File: config.mk
export PLATFORM = asap7
export DESIGN_NAME = uart_receiver
export DESIGN_NICKNAME = d
export VERILOG_FILES = /design/src/rtl/uart_receiver.sv
export SDC_FILE = /design/constraint.sdc
export NUM_CORES = 1
export LEC_CHECK = 0
export BUFFER_PORTS_ARGS = -buffer_cell BUFx2_ASAP7_75t_R
export CAP_MARGIN = 20
export CORE_ASPECT_RATIO = 1.4
export CORE_UTILIZATION = 60
export CORNER = BC
export CTS_CLUSTER_DIAMETER = 20
export DETAILED_ROUTE_END_ITERATION = 8
export HOLD_SLACK_MARGIN = 12.0
export PLACE_DENSITY = 0.82
export REMOVE_ABC_BUFFERS = 1
export SLEW_MARGIN = 10
export SYNTH_ARGS = -nofsm -noshare
export SYNTH_HDL_FRONTEND = slang
export SYNTH_SLANG_ARGS = --single-unit
File: constraint.sdc
# times in ps, capacitances in fF
create_clock -name clk -period 390 [get_ports clk]
set_clock_uncertainty 15 [all_clocks]
set_input_delay 0 -clock clk [delete_from_list [all_inputs] [get_ports clk]]
set_output_delay 0 -clock clk [all_outputs]
set_load 0.5 [all_outputs]
File: src/rtl/uart_receiver.sv
// 8N1 UART receiver with mid-bit sampling; optional even parity (8E1) when
// the macro UART_RX_PARITY_EN is defined.
module uart_receiver #(
    parameter int unsigned CLKS_PER_BIT = 16
) (
    input  logic       clk,
    input  logic       reset,
    input  logic       RX,
    output logic [7:0] data,
    output logic       valid,
    output logic       busy,
    output logic       frame_err
);

    localparam int unsigned CNT_W = (CLKS_PER_BIT > 1) ? $clog2(CLKS_PER_BIT) : 1;
    localparam logic [CNT_W-1:0] HALF_M1 = CNT_W'(CLKS_PER_BIT / 2 - 1);
    localparam logic [CNT_W-1:0] FULL_M1 = CNT_W'(CLKS_PER_BIT - 1);

`ifdef UART_RX_PARITY_EN
    typedef enum logic [2:0] {IDLE, START, DATA, PARITY, STOP, DONE} state_t;
`else
    typedef enum logic [2:0] {IDLE, START, DATA, STOP, DONE} state_t;
`endif

    state_t           state, state_d;
    logic             rx_meta, rx_s, rx_prev;
    logic [CNT_W-1:0] cnt, cnt_d;
    logic [7:0]       shift, shift_d;
    logic [2:0]       bit_idx, bit_idx_d;
    logic [7:0]       data_d;
    logic             valid_d, err_d, busy_d;
`ifdef UART_RX_PARITY_EN
    logic             par_ok, par_ok_d;
`endif

    // Two-flop synchronizer plus edge-history flop; idle-high after reset.
    always_ff @(posedge clk or posedge reset) begin
        if (reset) begin
            rx_meta <= 1'b1;
            rx_s    <= 1'b1;
            rx_prev <= 1'b1;
        end else begin
            rx_meta <= RX;
            rx_s    <= rx_meta;
            rx_prev <= rx_s;
        end
    end

    always_ff @(posedge clk or posedge reset) begin
        if (reset) begin
            state     <= IDLE;
            cnt       <= '0;
            shift     <= 8'h00;
            bit_idx   <= 3'd0;
            data      <= 8'h00;
            valid     <= 1'b0;
            frame_err <= 1'b0;
            busy      <= 1'b0;
`ifdef UART_RX_PARITY_EN
            par_ok    <= 1'b0;
`endif
        end else begin
            state     <= state_d;
            cnt       <= cnt_d;
            shift     <= shift_d;
            bit_idx   <= bit_idx_d;
            data      <= data_d;
            valid     <= valid_d;
            frame_err <= err_d;
            busy      <= busy_d;
`ifdef UART_RX_PARITY_EN
            par_ok    <= par_ok_d;
`endif
        end
    end

    // Next-state and next-output logic; outputs land in the DONE cycle.
    always_comb begin
        state_d   = state;
        cnt_d     = CNT_W'(cnt + 1'b1);
        shift_d   = shift;
        bit_idx_d = bit_idx;
        data_d    = data;
        valid_d   = 1'b0;
        err_d     = 1'b0;
`ifdef UART_RX_PARITY_EN
        par_ok_d  = par_ok;
`endif
        case (state)
            IDLE: begin
                cnt_d = '0;
                // Requires a genuine 1->0 edge, so a held break cannot retrigger.
                if (rx_prev && !rx_s) begin
                    state_d = START;
                end
            end
            START: begin
                if (cnt == HALF_M1) begin
                    cnt_d     = '0;
                    bit_idx_d = 3'd0;
                    state_d   = rx_s ? IDLE : DATA;
                end
            end
            DATA: begin
                if (cnt == FULL_M1) begin
                    cnt_d     = '0;
                    shift_d   = {rx_s, shift[7:1]};
                    bit_idx_d = 3'(bit_idx + 3'd1);
                    if (bit_idx == 3'd7) begin
`ifdef UART_RX_PARITY_EN
                        state_d = PARITY;
`else
                        state_d = STOP;
`endif
                    end
                end
            end
`ifdef UART_RX_PARITY_EN
            PARITY: begin
                if (cnt == FULL_M1) begin
                    cnt_d    = '0;
                    par_ok_d = ((^shift) == rx_s);
                    state_d  = STOP;
                end
            end
`endif
            STOP: begin
                if (cnt == FULL_M1) begin
                    cnt_d   = '0;
                    state_d = DONE;
`ifdef UART_RX_PARITY_EN
                    if (rx_s && par_ok) begin
`else
                    if (rx_s) begin
`endif
                        data_d  = shift;
                        valid_d = 1'b1;
                    end else begin
                        err_d = 1'b1;
                    end
                end
            end
            DONE: begin
                cnt_d   = '0;
                state_d = IDLE;
            end
            default: begin
                cnt_d   = '0;
                state_d = IDLE;
            end
        endcase
        busy_d = (state_d != IDLE);
    end

endmodule

==> impl_metrics.csv, run 1 <==
group,metric,value,unit
status,status,"finished clean",
timing,hold_violations,0,
yosys,ys.flop_type,"DFFASRHQNx1",
drt,post_drt_wl_per_cell,1.47,um
drt,first_pass_iters,4,
clock_network,clkLatencyLatePin,37,ps
cells_and_area,postLayoutCoreUtil,76.9,%
yosys,synthCells,135,
power_and_ir_drop,ir_drop,3.51,mV
yosys,avgSynthCellArea,0.158,sq um
cells_and_area,final_layout_size_suffix_gt1_share,29.1,%
yosys,async_flop_share,100,%
flow_run,drv_cap,0,
cells_and_area,regArea,12.1,sq um
timing,tns,0,ps
worst_setup_path,reg2reg_slack,155,ps
place,place_ws,159,ps
drt,vias,1371,
power_and_ir_drop,p_leak,11.0,nW
clock_network,cts_hold_buf,8,
hold_path,min_to,"rx_s",
clock_network,clk_pin_slew,21,ps
clock_network,ctsResizeCount,0,
worst_setup_path,cp-start-kind,"flop",
global_routing,grtUsageTotal,7.39,%
clock_network,cts_buffer_depth,2,
drt,ant_nets,0,
drt,vias_per_cell,5.74,
worst_setup_path,worst-path-max-fanout,10,
cells_and_area,antenna_cells,0,
place,hpwl,253,um
worst_setup_path,cp.arrival,253,ps
floorplan,initial_utilization,63.5,%
timing,fmax,4.26,GHz
cells_and_area,syn_to_final_growth,21.1,%
hold_path,hp-start,"rx_meta",
floorplan,rows,25,
clock_network,cts_setup_buffers,0,
clock_network,cts_tree,"done",
timing,setup_viol,0,
timing,period_share,60.2,%
worst_setup_path,worstPathRequired,408,ps
timing,min_period,235,ps
worst_setup_path,rr_worst_depth,4,
cells_and_area,layout.nets,192,
timing,slew_headroom,37.9,%
floorplan,die_area,63.7,sq um
cells_and_area,multi_input_comb_area,7.63,sq um
yosys,syn_area,21.3,sq um
cells_and_area,n_fill_cell,172,
power_and_ir_drop,cellPowerDensity,10700,nW/um^2
place,globalplace.congestion,0.500,
timing,slew_viol_final,0,
hold_path,holdPathStages,1,
global_routing,first_global_vias,1321,
worst_setup_path,r2r-start,"cnt[0]",
global_routing,gr-total-overflow,0,
worst_setup_path,critPathKind,"reg -> reg",
floorplan,core,33.5,sq um
yosys,seq_area_frac_synth,56.9,%
yosys,synth_cell_types,26,
place,io_buffers,13,
clock_network,htreeDepth,2,
floorplan,die_w,7.04,um
hold_path,hold_class,"reg -> reg",
global_routing,grt_pass1_wl,587,um
timing,rsz0062_at_grt,"false",
global_routing,grt_max_degree,33,
yosys,synth_warnings,1,
clock_network,numCtsBuffers,5,
drt,drtIter0Drc,82,
worst_setup_path,timing.rr.end,"bit_idx[1]",
timing,setup_slack,155,ps
yosys,ys_ff_latch,32,
drt,drt_wl_total,352,um
worst_setup_path,crit_path_end_kind,"flop",
clock_network,cts_root_buffer,"BUFx2",
drt,drc,0,
floorplan,io_pins,14,
timing,tightest_slew,199,ps
clock_network,clock-sinks,32,
floorplan,die_h,9.05,um
-- critical path, stage by stage, from the launching register on --
cell         delay (ps)
DFFASRHQNx1          61
OR4x1                42
OR4x1                57
AO221x1              32
AO32x1               22
-- stage by stage --
stage          hold slack (ps)  instances  cell area [sq um]  power, mW
2_1_floorplan            -25.0        161               22.1      0.186
3_3_place_gp             -13.9        224               24.5      0.195
3_5_place_dp             -13.9        224               24.5      0.197
4_1_cts                   15.5        239               25.8      0.275
5_1_grt                   17.3        239               25.8      0.283
6_report                  16.4        239               25.8      0.275
-- synthesized netlist by cell type (2+ instances only) --
cell type	instances	share of area (%)
AND2x2	22	9.0
AND3x1	5	2.1
AND4x1	2	0.96
AND5x1	2	1.1
AO21x1	3	1.2
AO32x1	3	1.6
AOI21x1	15	8.2
BUFx2	2	0.68
BUFx6f	2	1.4
DFFASRHQNx1	32	57
INVx1	21	4.3
NAND2x1	4	1.6
NOR2x1	2	0.82
OA21x2	2	0.96
OAI21x1	2	1.1
OR3x1	4	1.6
OR4x1	3	1.4
-- sequential cells by signal (all words and copies together) (netlist names) --
signal     flops
cnt            4
rx_prev        1
rx_meta        1
bit_idx        3
state          3
rx_s           1
valid          1
data           8
frame_err      1
shift          8
busy           1
-- placed cells by master, fill, tap and decap left out --
cell and count:
DFFASRHQNx1 32, TIEHIx1 32, BUFx2 27, AND2x2 22
INVx1 21, AOI21x1 15, AND3x1 5, NAND2x1 4
OR3x1 4, OR4x1 3, AO21x1 3, AO32x1 3
NOR2x1 2, AND5x1 2, OA21x2 2, OAI21x1 2
AND4x1 2, OR5x1 1, INVx2 1, NOR3x1 1
AOI22x1 1, OA211x2 1, AO221x1 1, XOR2x2 1
BUFx12 1
-- area by class of cell --
cell class                      count  share of cell area (%)
Clock buffer                        7                    2.60
Timing Repair Buffer               21                    5.94
Sequential cell                    32                    47.0
Tap cell                           50                    5.65
Tie cell                           32                    5.43
Inverter                           22                    3.79
Multi-Input combinational cell     75                    29.6
-- cell families (layout without fill, tap and decap cells) --
group	after synthesis	count (layout)	share of synthesized area, %
flip-flops	32	32	56.9
AND/OR/NAND/NOR	46	46	20.0
XOR/XNOR	1	1	0.753
buffers and inverters	27	50	7.05
other	1	32	0.205
AO/OA/AOI/OAI	28	28	15.1
-- metal layers --
| layer | up-vias | wire, um | global-route usage [%] |
|---|---|---|---|
| M3 | 90 | 218 | 18.4 |
| M5 | 0 | 6 | 2.35 |
| M2 | 750 | 96 | 12.0 |
| M6 | 0 | 0 | 0 |
| M1 | 518 | - | - |
| M4 | 13 | 29 | 2.80 |
| M7 | - | 0 | 0 |
-- how the worst max path moves through the flow --
stage,from,endpoint,cells past startpoint
final,cnt[0],bit_idx[1],4
after global routing,cnt[0],bit_idx[1],4
after CTS,cnt[0],bit_idx[1],4
after detailed placement,cnt[0],bit_idx[1],4
after global placement,cnt[0],bit_idx[1],4
after floorplan,cnt[0],bit_idx[1],4
-- power by group --
| part | switching [mW] | leakage [nW] | internal (mW) |
|---|---|---|---|
| combinational | 0.0381 | 7.23 | 0.0456 |
| sequential | 0.0187 | 3.32 | 0.0957 |
| clock | 0.0394 | 0.489 | 0.0377 |
| total | 0.0961 | 11.0 | 0.179 |
Note: power is estimated with default switching activity, not from simulation.
==> run 2: changes to the inputs <==
CORE_UTILIZATION = 53   (was 60)
PLACE_DENSITY = 0.77   (was 0.82)
clock period = 190 ps   (was 390 ps; I/O delays follow)
==> run 2 against run 1 <==
Net effect: global-route usage down 0.43 points; clock-buffer cell count down 1; combinational power grew to 2.7 times the previous value; fmax increased by 24%; critical path depth unchanged; utilization fell by 3.6 points; flip-flop and latch count unchanged; critical path type unchanged.
==> impl_metrics.csv, run 2 (synthesis results as in run 1) <==
group,metric,value,unit
status,status,"finished clean",
place,io_buffers,13,
global_routing,grt_pass1_wl,600,um
drt,vias_per_cell,5.33,
cells_and_area,reg_top3,"data x8, shift x8, cnt x4",
worst_setup_path,worstPathRequired,199,ps
cells_and_area,layout.nets,216,
timing,holdWs,17.0,ps
floorplan,io_pins,14,
cells_and_area,final_layout_size_suffix_gt1_share,38.3,%
timing,tns,0,ps
place,globalplace.congestion,0.537,
clock_network,cts_root_buffer,"BUFx2",
flow_run,drv_cap,0,
timing,min_period,189,ps
clock_network,cts_buffer_depth,2,
drt,vias,1428,
place,dpl_cell_area,26.3,sq um
worst_setup_path,worst-path-max-fanout,5,
drt,ant_nets,0,
power_and_ir_drop,ir_drop,9.50,mV
cells_and_area,syn_to_final_growth,32.8,%
clock_network,htreeDepth,2,
cells_and_area,postLayoutCoreUtil,73.3,%
place,hpwl,271,um
cells_and_area,antenna_cells,0,
clock_network,clk_pin_slew,23,ps
drt,m4_length,28,um
floorplan,rows,27,
drt,wl_m3,206,um
global_routing,grtUsageTotal,6.96,%
drt,drt_wl_total,360,um
worst_setup_path,cp-start-kind,"flop",
clock_network,clkLatencyLatePin,38,ps
drt,wirelength_m2,113,um
clock_network,numCtsBuffers,5,
timing,setup_slack,0.682,ps
timing,slew_headroom,82.3,%
timing,hold_violations,0,
power_and_ir_drop,cellPowerDensity,21500,nW/um^2
global_routing,gr-total-overflow,0,
timing,rsz0062_at_grt,"true",
drt,drtIter0Drc,27,
floorplan,die_area,69.9,sq um
global_routing,grt_max_degree,17,
drt,post_drt_wl_per_cell,1.34,um
cells_and_area,finalInstanceArea,28.3,sq um
timing,fmax,5.28,GHz
clock_network,cts_tree,"done",
worst_setup_path,cp.arrival,199,ps
place,place_ws,-7.68,ps
timing,period_share,99.6,%
power_and_ir_drop,p_leak,13.9,nW
cells_and_area,final_cell_mix,"32 x DFFASRHQNx1, 32 x TIEHIx1, 30 x BUFx2",
worst_setup_path,crit_path_end_kind,"flop",
floorplan,initial_utilization,55.2,%
floorplan,core,38.6,sq um
floorplan,die_w,7.36,um
drt,first_pass_iters,2,
timing,setup_viol,0,
timing,slew_viol_final,0,
clock_network,clock-sinks,32,
worst_setup_path,critPathKind,"reg -> reg",
global_routing,first_global_vias,1400,
timing,tightest_slew,56.6,ps
drt,drc,0,
floorplan,die_h,9.50,um
hold_path,hold_class,"in -> reg",
==> run 2: critical path: stages, from the launching register on <==
cell	delay [ps]
DFFASRHQNx1	47
OR4x2	38
OR5x2	47
AND2x2	19
AOI21x1	8
==> run 2: through the flow <==
step | total power [mW] | instances
after global routing | 0.625 | 268
after floorplan | 0.382 | 161
final | 0.608 | 268
after detailed placement | 0.433 | 246
after global placement | 0.431 | 246
after CTS | 0.607 | 267
==> run 2: final timing paths <==
check | from | end | slack, ps | cells after the start
worst max-delay path | cnt[1] | data[2] | 0.7 | 4
min in group asynchronous | reset | valid | 19 | 8
max in group asynchronous | reset | rx_meta | 93 | 8
worst min register to register | rx_meta | rx_s | 19 | 1
worst min-delay path | RX | rx_meta | 17 | 7
worst max register to register | cnt[1] | data[2] | 0.7 | 4
==> run 2: final cells by class <==
cell class | instances | area [sq um]
flip-flops and latches | 32 | 12.1
fillers | 193 | 10.3
multi-input cells | 76 | 7.83
repair buffers | 44 | 3.60
well taps | 54 | 1.57
tie cells | 32 | 1.40
inverters | 22 | 0.991
clock buffers | 6 | 0.598
clock inverters | 2 | 0.160
==> run 2: report_power, final <==
group	switching, mW	internal [mW]
sequential	0.0189	0.196
combinational	0.105	0.120
clock	0.0914	0.0769
==> run 2: what timing repair did <==
action                                  4_1_cts  5_1_grt
gates resized for setup                       1        3
hold buffers                                 12        0
gates cloned                                  1        0
hold endpoints to repair                     33        0
setup buffers                                 0        1
pin swaps                                     4        2
endpoints found under the setup margin        9       13
==> run 2: metal layers <==
metal | vias up | track usage, % | part of all wire [%]
M7 | - | 0 | 0
M6 | 0 | 0 | 0
M5 | 0 | 2.54 | 3.1
M4 | 17 | 2.85 | 7.8
M3 | 69 | 15.7 | 57
M2 | 771 | 12.5 | 31
M1 | 571 | - | -
==> run 3: changes to the inputs <==
CORE_UTILIZATION = 45   (was 53)
PLACE_DENSITY = 0.67   (was 0.77)
==> run 3 against run 2 <==
Net effect: fmax up 3.2%; utilization is 11 points lower; first-iteration DRC count fell by 3.7%; cell count grew 0.75%.
==> impl_metrics.csv, run 3 (synthesis results as in run 1) <==
group,metric,value,unit
power_and_ir_drop,power.switching,202,uW
global_routing,gr-total-overflow,0,
clock_network,cts_root_buffer,"BUFx2",
place,dpl_cell_area,26.5,sq um
timing,slew_headroom,85.7,%
timing,fmax,5.45,GHz
drt,ant_nets,0,
place,hpwl,283,um
clock_network,cts_buffer_depth,2,
worst_setup_path,crit_family,"simple AND/OR/NAND/NOR gates",
place,io_buffers,13,
place,globalplace.congestion,0.487,
global_routing,grtUsageTotal,6.39,%
power_and_ir_drop,p_int,398,uW
worst_setup_path,cp.arrival,192,ps
timing,setup_slack,6.64,ps
worst_setup_path,crit_path_end_kind,"flop",
cells_and_area,layout.nets,215,
worst_setup_path,critPathSlowestCell,"OR5x2",
floorplan,die_area,79.2,sq um
floorplan,rows,29,
timing,hold_violations,0,
worst_setup_path,worst-path-max-fanout,9,
timing,tightest_slew,45.8,ps
cells_and_area,n_fill_cell,251,
drt,vias_per_cell,5.20,
worst_setup_path,path_buf_inv,0,
drt,drtIter0Drc,26,
worst_setup_path,worstPathRequired,198,ps
global_routing,grt_pass1_wl,628,um
status,status,"finished clean",
timing,slew_viol_final,0,
worst_setup_path,cp_cell_sequence,"OR4x1 > OR5x2 > AND2x2 > AOI21x1",
cells_and_area,reg_top3,"data x8, shift x8, cnt x4",
clock_network,cts_tree,"done",
power_and_ir_drop,ir_drop,7.61,mV
clock_network,clkLatencyLatePin,37,ps
flow_run,drv_cap,0,
floorplan,initial_utilization,47.1,%
cells_and_area,final_cell_mix,"32 x DFFASRHQNx1, 32 x TIEHIx1, 30 x BUFx2",
clock_network,clock-sinks,32,
drt,first_pass_iters,4,
drt,drt_wl_total,357,um
cells_and_area,antenna_cells,0,
clock_network,clk_pin_slew,21,ps
power_and_ir_drop,clkPwrFrac,26.4,%
worst_setup_path,slowest_delay,46,ps
floorplan,die_w,7.81,um
timing,period_share,96.5,%
worst_setup_path,critPathKind,"reg -> reg",
clock_network,htreeDepth,2,
cells_and_area,postLayoutCoreUtil,61.9,%
hold_path,hold_class,"in -> async",
drt,vias,1403,
timing,tns,0,ps
floorplan,core,45.2,sq um
place,place_inst,252,
clock_network,numCtsBuffers,5,
cells_and_area,final_layout_size_suffix_gt1_share,37.3,%
timing,rsz0062_at_grt,"false",
drt,post_drt_wl_per_cell,1.32,um
cells_and_area,finalInstanceArea,28.0,sq um
power_and_ir_drop,power_frac_comb,37.8,%
global_routing,first_global_vias,1426,
power_and_ir_drop,pwr-share-seq,35.8,%
place,place_ws,-1.84,ps
drt,drc,0,
cells_and_area,final_cells,270,
floorplan,io_pins,14,
worst_setup_path,cp-start-kind,"flop",
power_and_ir_drop,p_leak,13.5,nW
timing,min_period,183,ps
floorplan,die_h,10.1,um
power_and_ir_drop,cellPowerDensity,21400,nW/um^2
global_routing,grt_max_degree,13,
cells_and_area,syn_to_final_growth,31.5,%
power_and_ir_drop,sw_frac_of_total,33.7,%
timing,setup_viol,0,
-- run 3: metrics by stage --
step	hold WS [ps]	power (mW)
after floorplan	-25.0	0.382
after global placement	-13.9	0.437
after detailed placement	-13.9	0.440
after CTS	14.5	0.602
after global routing	15.3	0.620
final	15.7	0.599
-- run 3: final timing paths --
path,depth (start not counted),slack (ps),end,from
max,4,7,data[2],cnt[3]
min,7,16,shift[5],reset
max reg2reg,4,7,data[2],cnt[3]
min reg2reg,1,16,rx_s,rx_meta
max in group asynchronous,7,115,rx_meta,reset
min in group clk,7,16,rx_meta,RX
-- run 3: worst reg2reg max path, delay by kind of cell (launching register included) --
kind	cells	stage delay (ps)
simple gates	3	102
flops	1	45
compound gates	1	9
-- run 3: timing repair --
| action | CTS | global route |
|---|---|---|
| setup buffers | 0 | 0 |
| resized for setup | 1 | 0 |
| endpoints found under the setup margin | 9 | 9 |
| hold buffers | 11 | 0 |
| pin swaps | 0 | 1 |
| hold endpoints to repair | 33 | 0 |
-- run 3: routing by layer --
metal	up-vias	wire, um	track usage (%)	part of all wire, %
M7	-	0	0	0
M6	4	0	0	0
M5	4	11	2.33	3.1
M4	15	25	2.05	7.0
M3	55	209	15.1	59
M2	761	109	11.3	31
M1	564	-	-	-
-- run 3: power groups by stage --
| stage | Sequential, mW | Combinational, mW | Clock [mW] |
|---|---|---|---|
| 2_1_floorplan | 0.235 | 0.147 | 0 |
| 3_3_place_gp | 0.220 | 0.218 | 0 |
| 3_5_place_dp | 0.220 | 0.220 | 0 |
| 4_1_cts | 0.215 | 0.226 | 0.161 |
| 5_1_grt | 0.216 | 0.237 | 0.167 |
| 6_report | 0.215 | 0.227 | 0.158 |
-- run 3: final cells by class --
cell class | count | area (sq um) | area share, %
multi-input cells | 75 | 7.64 | 27.3
inverters | 22 | 0.977 | 3.49
flip-flops and latches | 32 | 12.1 | 43.3
well taps | 58 | 1.69 | 6.04
clock buffers | 7 | 0.671 | 2.39
tie cells | 32 | 1.40 | 5.00
repair buffers | 44 | 3.50 | 12.5
